## src/rtl/fft_pkg.sv

```systemverilog
// Shared helpers for the FFT datapath: frame-length derivation and index bit reversal.
package fft_pkg;

    localparam int unsigned MAX_N = 12;

    function automatic int unsigned frame_len(input int unsigned n);
        return 32'd1 << n;
    endfunction

    // Reverses the low n bits of k; bits at and above n come back as zero.
    function automatic logic [MAX_N-1:0] bit_rev(input logic [MAX_N-1:0] k, input int unsigned n);
        logic [MAX_N-1:0] r;
        r = '0;
        for (int i = 0; i < MAX_N; i++) begin
            if (i < int'(n)) begin
                r[i] = k[int'(n) - 1 - i];
            end
        end
        return r;
    endfunction

endpackage

```

## src/rtl/bitrev_idx.sv

```systemverilog
// Combinational N-bit index reversal used to address the read bank.
module bitrev_idx
    import fft_pkg::*;
#(
    parameter int N = 3
) (
    input  logic [N-1:0] idx_i,
    output logic [N-1:0] rev_o
);

    assign rev_o = N'(bit_rev(MAX_N'(idx_i), N));

endmodule

```

## src/rtl/bitrev_reorder_buf.sv

```systemverilog
// Ping-pong frame buffer: natural-order samples in, bit-reversed order out.
// Optional macro BITREV_BYPASS_EN adds a per-frame natural-order read mode.
module bitrev_reorder_buf
    import fft_pkg::*;
#(
    parameter int N  = 3,
    parameter int DW = 16
) (
    input  logic          clk,
    input  logic          rst,
`ifdef BITREV_BYPASS_EN
    input  logic          bypass,
`endif
    input  logic          in_valid,
    output logic          in_ready,
    input  logic [DW-1:0] in_data,
    output logic          out_valid,
    input  logic          out_ready,
    output logic [DW-1:0] out_data,
    output logic          out_last
);

    localparam int FRAME = int'(frame_len(N));
    localparam logic [N-1:0] LAST = '1;

    logic [DW-1:0] mem_q [2][FRAME];
    logic [1:0]    full_q, full_d;
    logic          wb_q, wb_d;
    logic          rb_q, rb_d;
    logic [N-1:0]  wcnt_q, wcnt_d;
    logic [N-1:0]  rcnt_q, rcnt_d;

    logic          in_fire, out_fire;
    logic          wr_done, rd_done;
    logic [N-1:0]  rev_idx, rd_idx;

    assign in_ready  = !full_q[wb_q];
    assign out_valid = full_q[rb_q];
    assign in_fire   = in_valid && in_ready;
    assign out_fire  = out_valid && out_ready;
    assign wr_done   = in_fire && (wcnt_q == LAST);
    assign rd_done   = out_fire && (rcnt_q == LAST);

    // Write and read banks are always distinct when both events fire, so the
    // two flag updates never collide.
    always_comb begin
        full_d = full_q;
        wb_d   = wb_q ^ wr_done;
        rb_d   = rb_q ^ rd_done;
        wcnt_d = in_fire ? wcnt_q + 1'b1 : wcnt_q;
        rcnt_d = out_fire ? rcnt_q + 1'b1 : rcnt_q;
        if (wr_done) begin
            full_d[wb_q] = 1'b1;
        end
        if (rd_done) begin
            full_d[rb_q] = 1'b0;
        end
    end

    always_ff @(posedge clk) begin
        if (rst) begin
            full_q <= '0;
            wb_q   <= 1'b0;
            rb_q   <= 1'b0;
            wcnt_q <= '0;
            rcnt_q <= '0;
        end else begin
            full_q <= full_d;
            wb_q   <= wb_d;
            rb_q   <= rb_d;
            wcnt_q <= wcnt_d;
            rcnt_q <= rcnt_d;
        end
    end

    // Sample storage is not reset; full flags gate every read.
    always_ff @(posedge clk) begin
        if (in_fire) begin
            mem_q[wb_q][wcnt_q] <= in_data;
        end
    end

    bitrev_idx #(
        .N(N)
    ) u_bitrev_idx (
        .idx_i(rcnt_q),
        .rev_o(rev_idx)
    );

`ifdef BITREV_BYPASS_EN
    logic [1:0] mode_q, mode_d;

    // Mode is captured with the first sample of a frame and travels with its bank.
    always_comb begin
        mode_d = mode_q;
        if (in_fire && (wcnt_q == '0)) begin
            mode_d[wb_q] = bypass;
        end
    end

    always_ff @(posedge clk) begin
        if (rst) begin
            mode_q <= '0;
        end else begin
            mode_q <= mode_d;
        end
    end

    assign rd_idx = mode_q[rb_q] ? rcnt_q : rev_idx;
`else
    assign rd_idx = rev_idx;
`endif

    assign out_data = mem_q[rb_q][rd_idx];
    assign out_last = out_valid && (rcnt_q == LAST);

endmodule

```

## config.mk

```make
export PLATFORM = asap7
export DESIGN_NAME = bitrev_reorder_buf
export DESIGN_NICKNAME = d
export VERILOG_FILES = /design/src/rtl/fft_pkg.sv /design/src/rtl/bitrev_idx.sv /design/src/rtl/bitrev_reorder_buf.sv
export SDC_FILE = /design/constraint.sdc
export NUM_CORES = 1
export LEC_CHECK = 0
export ABC_AREA = 1
export BUFFER_PORTS_ARGS = -buffer_cell BUFx2_ASAP7_75t_R
export CORE_ASPECT_RATIO = 0.6
export CORE_MARGIN = 2
export CORE_UTILIZATION = 49
export CORNER = TC
export DETAILED_ROUTE_END_ITERATION = 12
export HOLD_SLACK_MARGIN = 12.0
export PLACE_DENSITY = 0.71
export SYNTH_ARGS = -nofsm -noshare
export SYNTH_HDL_FRONTEND = slang
export SYNTH_HIERARCHICAL = 1
export SYNTH_MINIMUM_KEEP_SIZE = 0
export SYNTH_SLANG_ARGS = --single-unit
```

## constraint.sdc

```tcl
# times in ps, capacitances in fF
create_clock -name clk -period 980 [get_ports clk]
set_input_delay 196 -clock clk [delete_from_list [all_inputs] [get_ports clk]]
set_output_delay 196 -clock clk [all_outputs]
set_load 0.5 [all_outputs]
```

## asap7_excerpts/config.mk

```make
# From asap7/config.mk (excerpt)
# A value set with ?= is a default, which the design's own settings replace.
export DONT_USE_CELLS          = *x1p*_ASAP7* *xp*_ASAP7*
export DONT_USE_CELLS          += SDF* ICG*
export IO_PLACER_H             ?= M4
export IO_PLACER_V             ?= M5
export PLACE_DENSITY ?= 0.60
export MIN_ROUTING_LAYER       ?= M2
export MIN_CLK_ROUTING_LAYER   ?= M4
export MAX_ROUTING_LAYER       ?= M7
```

## asap7_excerpts/tech.lef

```lef
# From asap7/lef/asap7_tech_1x_201209.lef (excerpt)
LAYER M2
  TYPE ROUTING ;
  DIRECTION HORIZONTAL ;
  WIDTH 0.018 ;
  PITCH 0.045 0.036 ;
END M2
LAYER M3
  TYPE ROUTING ;
  DIRECTION VERTICAL ;
  PITCH 0.036 ;
  WIDTH 0.018 ;
END M3
LAYER M4
  TYPE ROUTING ;
  DIRECTION HORIZONTAL ;
  PITCH 0.048 ;
  WIDTH 0.024 ;
END M4
LAYER M5
  TYPE ROUTING ;
  DIRECTION VERTICAL ;
  PITCH 0.048 ;
  WIDTH 0.024 ;
END M5
LAYER M6
  TYPE ROUTING ;
  DIRECTION HORIZONTAL ;
  PITCH 0.064 ;
  WIDTH 0.032 ;
END M6
LAYER M7
  TYPE ROUTING ;
  DIRECTION VERTICAL ;
  PITCH 0.064 ;
  WIDTH 0.032 ;
  TYPE ROUTING ;
  DIRECTION VERTICAL ;
END M7
# From asap7/lef/asap7sc7p5t_28_R_1x_220121a.lef (excerpt)
SITE asap7sc7p5t
  CLASS CORE ;
  SIZE 0.054 BY 0.270 ;
END asap7sc7p5t
```

## asap7_excerpts/setRC.tcl

```tcl
# From asap7/setRC.tcl (excerpt)
# Resistance in kohm and capacitance in fF, per um of wire. Final timing uses extracted values instead.
set_layer_rc -layer M2 -resistance 4.62311E-02 -capacitance 1.84542E-01
set_layer_rc -layer M3 -resistance 3.63251E-02 -capacitance 1.53955E-01
set_layer_rc -layer M4 -resistance 2.03083E-02 -capacitance 1.89434E-01
set_layer_rc -layer M5 -resistance 1.93005E-02 -capacitance 1.71593E-01
set_layer_rc -layer M6 -resistance 1.18619E-02 -capacitance 1.76146E-01
set_layer_rc -layer M7 -resistance 1.25311E-02 -capacitance 1.47030E-01
set_wire_rc -signal -resistance 3.23151E-02 -capacitance 1.73323E-01
set_wire_rc -clock -resistance 5.13971E-02 -capacitance 1.44549E-01
```

## asap7_excerpts/cells.lib

```liberty
/* Parts of the Liberty data used for synthesis and timing (excerpt, values as in the source).
   Cells: for some kinds of gate, the type with the most instances after synthesis (run 1). Some
   cells of the worst setup path after layout (run 1) are included. Delay tables are given for some
   arcs of that path. The other tables are samples, cut to their first index points. All files have
   the units and conditions of the first. Other cells, attributes and tables are omitted. */
/* asap7/lib/NLDM/asap7sc7p5t_AO_RVT_TT_nldm_211120.lib.gz */
library (asap7sc7p5t_AO_RVT_TT_nldm_211120) {
  delay_model : table_lookup;
  capacitive_load_unit (1,ff);
  leakage_power_unit : "1pW";
  time_unit : "1ps";
  voltage_unit : "1V";
  input_threshold_pct_fall : 50;
  input_threshold_pct_rise : 50;
  nom_temperature : 25;
  nom_voltage : 0.7;
  output_threshold_pct_fall : 50;
  output_threshold_pct_rise : 50;
  slew_lower_threshold_pct_fall : 10;
  slew_lower_threshold_pct_rise : 10;
  slew_upper_threshold_pct_fall : 90;
  slew_upper_threshold_pct_rise : 90;
  operating_conditions (PVT_0P7V_25C) {
    process : 1;
    temperature : 25;
    voltage : 0.7;
  }
  lu_table_template (delay_template_7x7_x1) {
    variable_1 : input_net_transition;
    variable_2 : total_output_net_capacitance;
  }
  power_lut_template (power_template_7x7_x1) {
    variable_1 : input_transition_time;
    variable_2 : total_output_net_capacitance;
  }
  cell (AOI21x1_ASAP7_75t_R) {
    area : 0.11664;
    leakage_power () {
      value : 126.959;
    }
    pin (Y) {
      direction : output;
      function : "(!A1 * !B) + (!A2 * !B)";
      timing () {
        related_pin : "A1";
        timing_sense : negative_unate;
        timing_type : combinational;
        cell_rise (delay_template_7x7_x1) {
          index_1 ("5, 10, 20, 40, 80, 160, 320");
          index_2 ("0.36, 0.72, 1.44, 2.88, 5.76, 11.52, 23.04");
          values ( \
            "8.22399, 9.76198, 12.7172, 18.4167, 29.631, 51.928, 96.4664", \
            "9.4793, 11.0027, 13.9756, 19.7324, 31.0021, 53.3398, 97.9314", \
            "11.3523, 13.1862, 16.4899, 22.2574, 33.635, 56.0495, 100.545", \
            "14.0244, 16.2676, 20.1967, 27.066, 38.7575, 61.2457, 105.968", \
            "17.652, 20.5983, 25.655, 34.1031, 48.176, 71.9546, 116.575", \
            "22.6712, 26.352, 33.1994, 44.1674, 61.6613, 90.2957, 138.16", \
            "30.0148, 35.0415, 43.6457, 58.3242, 81.2766, 117.094, 175.025" \
          );
        }
      }
      internal_power () {
        related_pin : "B";
        when : "(!A1 * !A2)";
        rise_power (power_template_7x7_x1) {
          index_1 ("5, 10");
          index_2 ("0.36, 0.72, 1.44");
          values ( \
            "0.253657, 0.257604, 0.26242", \
            "0.247912, 0.252821, 0.257262" \
          );
        }
      }
    }
    pin (A1) {
      direction : input;
      capacitance : 1.11252;
    }
    pin (A2) {
      direction : input;
      capacitance : 0.963289;
    }
    pin (B) {
      direction : input;
      capacitance : 1.13437;
    }
  }
}
/* asap7/lib/NLDM/asap7sc7p5t_INVBUF_RVT_TT_nldm_220122.lib.gz */
library (asap7sc7p5t_INVBUF_RVT_TT_nldm_211120) {
  cell (INVx1_ASAP7_75t_R) {
    area : 0.04374;
    leakage_power () {
      value : 51.1588;
    }
    pin (Y) {
      direction : output;
      function : "!A";
    }
    pin (A) {
      direction : input;
      capacitance : 0.619928;
    }
  }
}
/* asap7/lib/NLDM/asap7sc7p5t_SEQ_RVT_TT_nldm_220123.lib */
library (asap7sc7p5t_SEQ_RVT_TT_nldm_220123) {
  lu_table_template (delay_template_7x7) {
    variable_1 : input_net_transition;
    variable_2 : total_output_net_capacitance;
  }
  power_lut_template (passive_power_template_7x1) {
    variable_1 : input_transition_time;
  }
  cell (DFFHQNx1_ASAP7_75t_R) {
    area : 0.2916;
    leakage_power () {
      value : 229.737;
    }
    pin (QN) {
      direction : output;
      function : "IQN";
    }
    pin (CLK) {
      direction : input;
      capacitance : 0.474736;
      internal_power () {
        when : "(!D * !QN)";
        fall_power (passive_power_template_7x1) {
          index_1 ("5, 10, 20");
          values ( \
            "0.573837, 0.570405, 0.564506" \
          );
        }
      }
    }
    pin (D) {
      direction : input;
      capacitance : 0.558822;
    }
    ff (IQN,IQNN) {
      clocked_on : "CLK";
      next_state : "!D";
    }
  }
  cell (DFFHQNx3_ASAP7_75t_R) {
    area : 0.32076;
    pin (QN) {
      direction : output;
      function : "IQN";
      timing () {
        related_pin : "CLK";
        timing_sense : non_unate;
        timing_type : rising_edge;
        cell_fall (delay_template_7x7) {
          index_1 ("5, 10, 20, 40, 80, 160, 320");
          index_2 ("1.44, 2.88, 5.76, 11.52, 23.04, 46.08, 92.16");
          values ( \
            "65.6319, 70.5697, 78.444, 90.3344, 107.964, 136.985, 189.177", \
            "67.3921, 72.3184, 80.1993, 92.085, 109.699, 138.738, 190.93", \
            "70.7172, 75.6469, 83.527, 95.4134, 113.024, 142.064, 194.257", \
            "76.4094, 81.3386, 89.2178, 101.099, 118.714, 147.756, 199.949", \
            "84.2538, 89.1599, 97.0258, 108.901, 126.564, 155.562, 207.782", \
            "94.5852, 99.5327, 107.415, 119.269, 136.922, 165.946, 218.141", \
            "108.38, 113.31, 121.181, 133.074, 150.678, 179.752, 231.911" \
          );
        }
      }
    }
    pin (CLK) {
      direction : input;
      capacitance : 0.475262;
    }
    pin (D) {
      direction : input;
      capacitance : 0.55868;
    }
    ff (IQN,IQNN) {
      clocked_on : "CLK";
      next_state : "!D";
    }
  }
}
```

## Use of the excerpt's cells after synthesis (run 1)

Instances and area:

| cell type | number | area of all instances (sq um) |
|---|---|---|
| AOI21x1 | 326 | 38.025 |
| INVx1 | 276 | 12.072 |
| DFFHQNx1 | 266 | 77.566 |
| other types (21) | 1094 | 120.985 |
| total | 1962 | 248.647 |

## Worst setup path after layout (run 1), arc by arc

Extracted parasitics: loads include the wires, and delays are computed at the effective capacitance, not at the whole load.

- Path kind: register -> output
- Launch clock arrival: 85.7 ps

Arcs:

| cell type | timing arc | transitions | input wire delay (ps) | slew at the input (ps) | output load (fF) | arc delay (ps) | arrival at the output (ps) |
|---|---|---|---|---|---|---|---|
| DFFHQNx3 | CLK to QN | rise to fall | 0.0 | 16.5 | 36.32 | 125.0 | 210.8 |
| BUFx10 | A to Y | fall to fall | 8.5 | 119.0 | 127.34 | 65.5 | 284.7 |
| NAND2x1 | A to Y | fall to rise | 156.9 | 495.4 | 1.34 | 87.1 | 528.7 |
| AOI21x1 | A1 to Y | rise to fall | 0.1 | 88.7 | 1.18 | 24.3 | 553.1 |
| AOI21x1 | A1 to Y | fall to rise | 0.1 | 37.0 | 1.47 | 19.7 | 572.9 |
| OAI21x1 | B to Y | rise to fall | 0.1 | 39.9 | 1.67 | 20.2 | 593.3 |
| NAND2x1 | A to Y | fall to rise | 0.3 | 22.7 | 2.14 | 22.4 | 616.0 |
| BUFx2 | A to Y | rise to rise | 0.6 | 27.7 | 0.71 | 22.6 | 639.2 |

- Data arrival time: 639.3 ps
- Data required time: 784.0 ps
- Slack: 144.7 ps

==> results.md, run 1 <==
- Worst-Margin Slew: 518 ps
- Fraction of layout cells with a size suffix above 1: 0.113
- Routed Antenna Nets: 0
- Clock Skew: a little under 9 ps
- Setup violators final: 0
- # rows: 64
- CTS Buf Count: 15
- Min Tclk post-route: about 840 ps
- Share of the synthesized area in the top cell type: 0.312
- Reg2reg setup slack: 297 ps
- # hold bufs at CTS: 0
- Detailed placer's ending HPWL: around 3000 um
- CTS HTree Levels: 1
- I/O Buffers: 38
- Bufs on Longest Clock Path: 3
- Period utilization: 0.852
- Post-CTS sizing: 0
- Ys Warns: 33
- Top cells by area, synth: DFFHQNx1 31%, AOI21x1 15%, NOR3x1 15%
- Post-Route WL: 5300 um
- Die area: slightly above 700 um2
- Via density: around 7.9
- CP Cell Sequence: BUFx10 > NAND2x1 > AOI21x1 > AOI21x1 > OAI21x1 > NAND2x1 > BUFx2
- Final Hold Viols: 0
- WP buf/inv: 2
- Failing checks: max-slew violations
- Initial DRC Count: 288
- CP required: about 780 ps
- Syn Std Cell Area: 249 um2
- Total Power: ~0.79 mW
- Worst-Skew Late Latency: a little under 90 ps
- Number of global-route vias before repair: roughly 15,000
- WL/cell: roughly 2.6 um
- Leakage power: slightly above 200 nW
- Worst Setup SP: rb_q$_SDFF_PP0_
- CP Capture Type: output port
- Power Dens Cells: 3210 mW/mm2
- First-pass GRT wire length: about 8100 um
- Hold_sp: full_q[1]$_SDFF_PP0_
- Setup CP Type: reg -> out
- Most common cell after layout, fill and taps aside: AOI21x1
- Syn Inst Count: between 1,500 and 2,000
- Avg Cell Area, Syn: around 0.13 um2
- Die H: around 21 um
- Core area: about 500 um2
- Critical-path maximum fanout: about 120
- Startpoint Class: flip-flop
- Fin nets: 1,870
- Reg-to-Reg Start: wb_q$_SDFF_PP0_
- Cell variety after synth: 24
- Largest net degree at the start of global routing: between 100 and 150
- CP arrival: 639 ps
- Worst Hold Depth: 1
- Slew headroom: -0.619
- Grt total ovfl: 0
- Area grow syn2layout: -1.67%
- Seq/Total Area, Yosys: 0.312
- Clock Tree Root: BUFx8
- Hold_ws: between 60 and 70 ps
- Hold Path End: full_q[1]$_SDFF_PP0_
- Overall routing resource usage: 0.0887
- Antenna diodes: 0
- Peak VDD IR: approximately 1.4 mV
- Commonest cells after routing, fill and taps aside: 326 x AOI21x1, 273 x INVx1, 264 x DFFHQNx1
- DR pass1 iterations: 3
- CTS tree: built
- Crit path max-delay family: flip-flops
- Synthesized flop and latch total: between 200 and 300
- Setup TNS: 0 ps
- I/O pin cnt: 39
- Highest Clock Rate: approximately 1200 MHz
- Post-route DRC violation count: 0
- Unrepaired setup endpoints after global routing: no
- Slew Viols, Final: 79
- Syn_nets: slightly below 2,000
- Layout fillers: 2,486
- Max-Cap Viols: 0
- Die width: 33.1 um
- R2R cell count: 7
- Postcts setup bufs: 0
- Hold Path Class: reg -> reg
- Clock-pin slew on the worst setup and hold paths: 17 ps
- Status: complete, but fails checks
- Largest stage delay, worst path: approximately 130 ps
- Synth area leader: DFFHQNx1
- Detailed-route via count: 15,900
- Clock sinks: between 200 and 300
- Starting Density: 0.496
- GPL Wtd Cong: about 0.55
- RR Endpoint: mem_q[1][115]$_DFFE_PP_
- Slowest-stage cell, CP: DFFHQNx3
worst register-to-register path: stages, from the launching register on:
cell and delay (ps):
DFFHQNx3 147, INVx8 134, NAND2x1 61, AOI21x1 76
NAND3x2 99, BUFx3 89, NOR3x1 43, NOR2x1 17
logic make-up (layout without fill, tap and decap cells):
group,count (synthesis),in the layout,share of synthesized area
buf+inv,469,364,0.128
compound gates,571,571,0.253
flops,266,266,0.312
simple gates,656,656,0.307
state kept, by name, summed over array words and instances, names as in the netlist:
name    flops
mem_q     256
rcnt_q      3
wcnt_q      3
full_q      2
rb_q        1
wb_q        1
worst max path at each step:
stage | slack [ps] | cells past startpoint | end
final | 145 | 7 | out_data[10]
after global routing | 199 | 8 | out_data[11]
after CTS | 230 | 8 | out_data[11]
after detailed placement | 306 | 7 | mem_q[0][72]$_DFFE_PP_
after global placement | 313 | 7 | mem_q[1][78]$_DFFE_PP_
after floorplan | 527 | 8 | out_data[11]
where the power goes:
| part | internal (mW) | switching (mW) |
|---|---|---|
| combinational | 0.0597 | 0.0984 |
| clock | 0.105 | 0.115 |
| sequential | 0.388 | 0.0192 |
| total | 0.553 | 0.232 |
stage by stage:
step | setup WS [ps] | util | cell area, um2 | cells
final | 145 | 0.488 | 245 | 2018
after CTS | 230 | 0.488 | 245 | 2018
after detailed placement | 306 | 0.478 | 239 | 1994
after global placement | 313 | 0.478 | 239 | 1994
after global routing | 199 | 0.488 | 245 | 2018
after floorplan | 527 | - | 249 | 1962
routing by layer:
layer	track usage	routed length [um]
M6	0	0
M4	0.0252	620
M5	0.0140	141
M3	0.167	2390
M2	0.224	2150
M7	0	0
final cells by class:
class | count | area [um2] | area share
multi-input combinational | 1227 | 139 | 0.569
sequential | 266 | 77.6 | 0.317
inverter | 279 | 12.4 | 0.0508
timing repair buffer | 61 | 5.31 | 0.0217
clock buffer | 22 | 4.97 | 0.0203
tap | 161 | 4.69 | 0.0192
clock inverter | 2 | 0.248 | 0.00101
cell usage after synthesis:
| cell type | n |
|---|---|
| INVx1 | 276 |
| OA21x2 | 99 |
| BUFx2 | 115 |
| INVx2 | 2 |
| BUFx4 | 16 |
| AOI21x1 | 326 |
| BUFx10 | 1 |
| INVx3 | 1 |
| BUFx12f | 21 |
| BUFx3 | 26 |
| NAND2x2 | 3 |
| NAND3x2 | 7 |
| NAND2x1 | 174 |
| BUFx6f | 10 |
| AND2x2 | 4 |
| AND3x1 | 4 |
| AO21x1 | 78 |
| DFFHQNx1 | 266 |
| NOR2x1 | 231 |
| NOR2x2 | 1 |
| NOR3x1 | 229 |
| OAI21x1 | 68 |
| BUFx4f | 1 |
| NOR3x2 | 3 |
(Power assumes the default switching activity.)
==> run 2, diff against run 1 <==
--- a/config.mk
+++ b/config.mk
@@ -8,7 +8,6 @@
 export ABC_AREA = 1
 export BUFFER_PORTS_ARGS = -buffer_cell BUFx2_ASAP7_75t_R
 export CORE_ASPECT_RATIO = 0.6
-export CORE_MARGIN = 2
 export CORE_UTILIZATION = 49
 export CORNER = TC
 export DETAILED_ROUTE_END_ITERATION = 12
==> run 2 against run 1 <==
Compared with the run above:
- sequential cell count stayed put
- critical path depth is 1 higher
- sequential power barely moved
- core utilization rose by 0.057 points
- clock skew rose by 2.3 ps
- power is 2.3% higher
- global-route usage is 1.6 points higher
- die area down 15%
- combinational power about the same
- worst hold slack got worse by 3.6 ps
- non-clock buffer count unchanged
- the flow still finishes with violations (max-slew violations)
==> results.md, run 2 (synthesis gave the netlist of run 1 again) <==
- Hold_sp: full_q[1]$_SDFF_PP0_
- Area grow syn2layout: -1.37%
- Hold_ws: 59.7 ps (-3.60 ps)
- # hold bufs at CTS: 0 (unchanged)
- Detailed placer's ending HPWL: 3140 um (+1.9%)
- M2 WL: 2190 um (+2.1%)
- Post-Route WL: 5320 um (+0.36%)
- Routed Antenna Nets: 0 (unchanged)
- Area occupied by multi-input gates: 139 um2 (unchanged)
- CP Capture Type: output port
- # rows: 64 (unchanged)
- I/O pin cnt: 39 (unchanged)
- Clock Tree Root: BUFx8
- RR Endpoint: mem_q[0][121]$_DFFE_PP_
- Die area: 604 um2 (-15%)
- Bufs on Longest Clock Path: 3 (unchanged)
- Status: complete, but fails checks
- Largest stage delay, worst path: 155 ps (+30 ps)
- Critical-path maximum fanout: 67 (-43%)
- Slowest-stage cell, CP: DFFHQNx3
- Setup CP Type: reg -> out
- Largest net degree at the start of global routing: 134 (+14%)
- Grt total ovfl: 0 (unchanged)
- Unrepaired setup endpoints after global routing: no
- Startpoint Class: flip-flop
- Post-route DRC violation count: 0 (unchanged)
- Power Dens Cells: 3280 mW/mm2 (+2.0%)
- Min Tclk post-route: 797 ps (-37.8 ps)
- WL/cell: 2.63 um (+0.26%)
- CP arrival: 601 ps (-38 ps)
- Period utilization: 0.814 (-0.0385)
- Final Hold Viols: 0 (unchanged)
- Starting Density: 0.495 (-0.000923)
- First-pass GRT wire length: 8110 um (about the same)
- Max reg flops: 256 (unchanged)
- Most used cell, CP: NAND2x1
- Slew headroom: -0.315 (+0.304)
- Setup TNS: 0 ps (unchanged)
- Clock-pin slew on the worst setup and hold paths: 19 ps (+3 ps)
- GPL Wtd Cong: 0.557 (+0.34%)
- Top reg by flops: mem_q
- CP required: 784 ps (about the same)
- Total Power: 0.804 mW (+2.3%)
- Post-CTS sizing: 0 (unchanged)
- Die H: 19.4 um (-9.3%)
- I/O Buffers: 38 (unchanged)
- Peak VDD IR: 1.53 mV (+12%)
- CTS Buf Count: 15 (unchanged)
- Hold Path End: full_q[1]$_SDFF_PP0_
- Commonest cells after routing, fill and taps aside: 326 x AOI21x1, 273 x INVx1, 264 x DFFHQNx1
- Max-Cap Viols: 0 (unchanged)
- Antenna diodes: 0 (unchanged)
- Fin nets: 1,870 (unchanged)
- Setup violators final: 0 (unchanged)
- Die width: 31.1 um (-6.0%)
- Via density: 7.84 (-0.62%)
- Number of global-route vias before repair: 14,400 (-1.1%)
- CP Cell Sequence: INVx4 > BUFx3 > NAND2x1 > AO21x1 > AOI21x1 > OAI21x1 > NAND2x1 > BUFx2
- Leakage power: 206 nW (+0.34%)
- Worst Hold Depth: 1 (unchanged)
- M4 wire length: 623 um (+0.48%)
- Clock Skew: 11.0 ps (+2.26 ps)
- Most common cell after layout, fill and taps aside: AOI21x1
- Worst-Skew Late Latency: 89 ps (+2 ps)
- Layout fillers: 2,454 (-1.3%)
- Sequential Area: 77.6 um2 (unchanged)
- CTS HTree Levels: 1 (unchanged)
- Core area: 502 um2 (+0.19%)
- Reg2reg setup slack: 374 ps (+78 ps)
- Worst-Margin Slew: 421 ps (-97.3 ps)
- Fraction of layout cells with a size suffix above 1: 0.114 (+0.000954)
- Initial DRC Count: 226 (-22%)
- WP buf/inv: 3 (+1)
- Clock sinks: 266 (unchanged)
- Hold Path Class: reg -> reg
- Overall routing resource usage: 0.105 (+0.0162)
- Crit path max-delay family: buffers and inverters
- Reg-to-Reg Start: wb_q$_SDFF_PP0_
- Slew Viols, Final: 117 (+48%)
- Postcts setup bufs: 0 (unchanged)
- M3 wire len: 2400 um (+0.50%)
- CTS tree: built
- DR pass1 iterations: 4 (+1)
- Failing checks: max-slew violations
- Top flop regs: mem_q x256, rcnt_q x3, wcnt_q x3
- Highest Clock Rate: 1250 MHz (+4.7%)
- R2R cell count: 7 (unchanged)
- Detailed-route via count: 15,800 (-0.52%)
[run 2: changes by cell type in the layout (fill, tap and decap cells not counted)]
cell	change
BUFx2	-5
CKINVDCx14	+1
BUFx10	+1
INVx3	+2
BUFx3	+1
BUFx6f	+1
BUFx4f	+1
[run 2: how the worst max path moves through the flow]
stage,from,end,slack [ps],depth (start not counted)
after floorplan,rcnt_q[0]$_SDFFE_PP0P_,out_data[11],527,8
after global placement,rb_q$_SDFF_PP0_,out_data[0],289,8
after detailed placement,rb_q$_SDFF_PP0_,out_data[0],287,8
after CTS,rb_q$_SDFF_PP0_,out_data[0],190,8
after global routing,rb_q$_SDFF_PP0_,out_data[0],167,8
final,rb_q$_SDFF_PP0_,out_data[0],183,8
[run 2: stage by stage]
stage / util / worst slack (ps) / cell area, um2 / std cells
finish: 0.489 / 183 / 245 / 2020
global route: 0.489 / 167 / 245 / 2020
CTS: 0.489 / 190 / 245 / 2020
detailed placement: 0.476 / 287 / 239 / 1994
global placement: 0.476 / 289 / 239 / 1994
floorplan: - / 527 / 249 / 1962
[run 2: area by class of cell]
cell class	count	area share
Multi-Input combinational cell	1227	0.568
Timing Repair Buffer	61	0.0209
Clock inverter	5	0.00327
Clock buffer	21	0.0218
Inverter	279	0.0507
Sequential cell	266	0.317
Tap cell	161	0.0191
[run 2: layer usage]
layer | part of all wire | vias to the layer above | global-route usage
M7 | 0 | - | 0
M1 | - | 6006 | -
M6 | 0 | 0 | 0
M4 | 0.12 | 70 | 0.0321
M2 | 0.41 | 8907 | 0.273
M3 | 0.45 | 857 | 0.195
M5 | 0.019 | 0 | 0.0121
[run 2: report_power, final]
| part | switching [mW] | leakage (nW) | internal [mW] |
|---|---|---|---|
| clock | 0.122 | 9.04 | 0.117 |
| sequential | 0.0195 | 59.3 | 0.387 |
| combinational | 0.0979 | 138 | 0.0595 |
| total | 0.239 | 206 | 0.564 |
==> run 3, diff against run 2 <==
--- a/config.mk
+++ b/config.mk
@@ -5,7 +5,7 @@
 export SDC_FILE = /design/constraint.sdc
 export NUM_CORES = 1
 export LEC_CHECK = 0
-export ABC_AREA = 1
+export ABC_AREA = 0
 export BUFFER_PORTS_ARGS = -buffer_cell BUFx2_ASAP7_75t_R
 export CORE_ASPECT_RATIO = 0.6
 export CORE_UTILIZATION = 49
==> constraint.sdc (replaced) <==
# times in ps, capacitances in fF
create_clock -name clk -period 815 [get_ports clk]
set_input_delay 163 -clock clk [delete_from_list [all_inputs] [get_ports clk]]
set_output_delay 163 -clock clk [all_outputs]
set_load 0.5 [all_outputs]
==> run 3 against run 2 <==
Compared with the run above:
- worst hold slack gained 5.7 ps
- clock skew down 4.1 ps
- sequential power rose by 19%
- clock-buffer cell count rose by 3
- synthesized cell count is 25% lower
- final area is 24% lower
- global-route usage fell by 0.34 points
- power up 13%
- first-iteration DRC count is 29% higher
- non-clock buffer count decreased by 9
- the flow now finishes without violations
- routed wire length fell by 26%
- combinational power fell by 11%
==> results.md, run 3 <==
- Highest Clock Rate: 1530 MHz
- Setup violators final: 0 (unchanged)
- Fin nets: 1,422 (-24%)
- Die width: 26.9 um (-13%)
- CTS tree: built
- Reg2reg setup slack: 369 ps (-5 ps)
- WP buf/inv: 3 (unchanged)
- Dominant synthesized flop cell: DFFHQNx1
- Cell variety after synth: 29 (+21%)
- R2R cell count: 5 (-2)
- CP Capture Type: output port
- Avg Cell Area, Syn: 0.124 um2 (-1.8%)
- Ys Warns: 33 (unchanged)
- GPL Wtd Cong: 0.581 (+4.5%)
- Max-Cap Viols: 0 (unchanged)
- Bufs on Longest Clock Path: 3 (unchanged)
- Power Dens Cells: 4900 mW/mm2 (+50%)
- Overall routing resource usage: 0.102 (-0.00337)
- CP required: 652 ps (-132 ps)
- Synthesized flop and latch total: 266 (unchanged)
- Hold Path Class: reg -> reg
- Core area: 370 um2 (-26%)
- Setup CP Type: reg -> out
- Setup TNS: 0 ps (unchanged)
- Area grow syn2layout: 1.62%
- Largest stage delay, worst path: 81 ps (-74 ps)
- Most frequent cells after synthesis: 266 x DFFHQNx1, 266 x NAND2x1, 173 x INVx1
- Top flop regs: mem_q x256, rcnt_q x3, wcnt_q x3
- Slowest-stage cell, CP: OA211x2
- Combinational power share: 0.154 (-0.042)
- Starting Density: 0.495 (-0.000677)
- Clock share of power: 0.312 (+0.015)
- Post-route DRC violation count: 0 (unchanged)
- Slew headroom: 0.0739 (+0.389)
- Seq pwr share: 0.534 (+0.027)
- Clock sinks: 266 (unchanged)
- Crit path max-delay family: compound AO/OA/AOI/OAI gates
- Peak VDD IR: 1.81 mV (+19%)
- Number of global-route vias before repair: 10,400 (-28%)
- Area occupied by multi-input gates: 87.3 um2 (-37%)
- Worst-Margin Slew: 296 ps (-124 ps)
- Routed Antenna Nets: 0 (unchanged)
- Detailed placer's ending HPWL: 2430 um (-22%)
- Max reg flops: 256 (unchanged)
- Largest net degree at the start of global routing: 125 (-6.7%)
- Ys async rst share: 0 (unchanged)
- Initial DRC Count: 292 (+29%)
- Grt total ovfl: 0 (unchanged)
- CTS HTree Levels: 1 (unchanged)
- Clock Tree Root: BUFx8
- Die H: 17.0 um (-13%)
- Top reg by flops: mem_q
- Reg-to-Reg Start: wb_q$_SDFF_PP0_
- Synth area leader: DFFHQNx1
- Syn Inst Count: 1,469 (-25%)
- Startpoint Class: flip-flop
- Status: finished clean
- Final Hold Viols: 0 (unchanged)
- Post-Route WL: 3940 um (-26%)
- Layout fillers: 1,775 (-28%)
- Post-CTS sizing: 0 (unchanged)
- I/O pin cnt: 39 (unchanged)
- Commonest cells after routing, fill and taps aside: 266 x NAND2x1, 265 x DFFHQNx1, 172 x INVx1
- Most common cell after layout, fill and taps aside: NAND2x1
- Antenna diodes: 0 (unchanged)
- Unrepaired setup endpoints after global routing: no
- Final instance area: 186 um2 (-24%)
- Top cells by area, synth: DFFHQNx1 42%, NAND2x1 13%, OA21x2 9.0%
- Sw Share: 0.241 (-0.0565)
- Die area: 457 um2 (-24%)
- I/O Buffers: 38 (unchanged)
- Psw: 0.219 mW (-8.2%)
- Hold_sp: mem_q[1][112]$_DFFE_PP_
- First-pass GRT wire length: 5890 um (-27%)
- Syn Std Cell Area: 183 um2 (-26%)
- CP Cell Sequence: INVx4 > BUFx6f > OA211x2 > OA33x2 > AND3x1 > BUFx2
- Clock Skew: 6.91 ps (-4.10 ps)
- Dpl cell area: 180 um2 (-25%)
- RR Endpoint: mem_q[1][79]$_DFFE_PP_
- Postcts setup bufs: 0 (unchanged)
- # hold bufs at CTS: 0 (unchanged)
- Sequential Area: 77.6 um2 (about the same)
- Slew Viols, Final: 0 (-100%)
- Seq/Total Area, Yosys: 0.424 (+0.112)
- Hold Path End: mem_q[1][112]$_DFFE_PP_
- Pint: 0.691 mW (+22%)
- DR pass1 iterations: 4 (unchanged)
- # rows: 55 (-14%)
- Via density: 8.30 (+5.9%)
- WL/cell: 2.59 um (-1.5%)
- Fraction of layout cells with a size suffix above 1: 0.284 (+0.170)
- Detailed-route via count: 12,600 (-20%)
- Min Tclk post-route: 653 ps
- Period utilization: 0.801
- Worst-Skew Late Latency: 83 ps (-6 ps)
- Critical-path maximum fanout: 124 (+85%)
- CP arrival: 490 ps (-112 ps)
- CTS Buf Count: 14 (-1)
- Syn_nets: 1,489 (-25%)
- Share of the synthesized area in the top cell type: 0.424 (+0.112)
- Clock-pin slew on the worst setup and hold paths: 23 ps (+4 ps)
- Leakage power: 173 nW (-16%)
- Worst Hold Depth: 2 (+1)
## run 3: cell types whose count changed after synthesis, moves of 63 or more
cell / delta
INVx1: -103
OAI21x1: -68
NOR3x1: -228
OA21x2: +63
AOI21x1: -325
NOR2x1: -165
NAND2x1: +92
OA211x2: +132
## run 3: how the worst max path moves through the flow
stage / from / slack (ps) / end / cells after the start
after floorplan: rcnt_q[2]$_SDFFE_PP0P_ / 388 / out_data[14] / 9
after global placement: rcnt_q[2]$_SDFFE_PP0P_ / 282 / out_data[3] / 7
after detailed placement: rcnt_q[2]$_SDFFE_PP0P_ / 283 / out_data[2] / 7
after CTS: rcnt_q[2]$_SDFFE_PP0P_ / 190 / out_data[2] / 7
after global routing: rcnt_q[2]$_SDFFE_PP0P_ / 156 / out_data[2] / 6
final: rcnt_q[2]$_SDFFE_PP0P_ / 162 / out_data[14] / 6
## run 3: metal layers
metal,vias up,track usage,routed length [um]
M4,59,0.0343,544
M6,0,0,0
M2,6896,0.282,1740
M7,-,0,0
M3,874,0.171,1590
M1,4789,-,-
M5,0,0.0123,62
## run 3: final cells by class
| type | instances | share of cell area |
|---|---|---|
| Multi-Input combinational cell | 894 | 0.470 |
| Sequential cell | 266 | 0.418 |
| Inverter | 174 | 0.0413 |
| Clock buffer | 24 | 0.0321 |
| Timing Repair Buffer | 52 | 0.0221 |
| Tap cell | 110 | 0.0173 |
## run 3: power by group through the flow
stage	logic (mW)	registers (mW)	clock network (mW)
final	0.140	0.486	0.284
after global routing	0.147	0.488	0.296
after CTS	0.140	0.487	0.285
after detailed placement	0.139	0.499	0
after global placement	0.138	0.500	0
after floorplan	0.121	0.496	0
## run 3: stage by stage
stage | std cells | setup WS, ps | util | hold WS [ps] | power [mW]
after floorplan | 1469 | 388 | - | 64.0 | 0.618
after CTS | 1520 | 190 | 0.503 | 65.8 | 0.912
after global placement | 1496 | 282 | 0.486 | 65.5 | 0.638
final | 1520 | 162 | 0.503 | 65.4 | 0.910
after global routing | 1520 | 156 | 0.503 | 66.9 | 0.930
after detailed placement | 1496 | 283 | 0.486 | 65.2 | 0.639
## run 3: worst reg2reg max path, stage by stage, from the launching register on
cell,delay (ps)
DFFHQNx1,109
BUFx3,62
INVx1,26
AND4x1,96
NAND2x1,101
AO21x1,45
## run 3: cell families after synthesis
| logic type | share of synthesized area |
|---|---|
| AND/OR/NAND/NOR | 0.237 |
| flip-flops | 0.424 |
| buffers and inverters | 0.0986 |
| AO/OA/AOI/OAI | 0.240 |
| XOR/XNOR | 0.000877 |
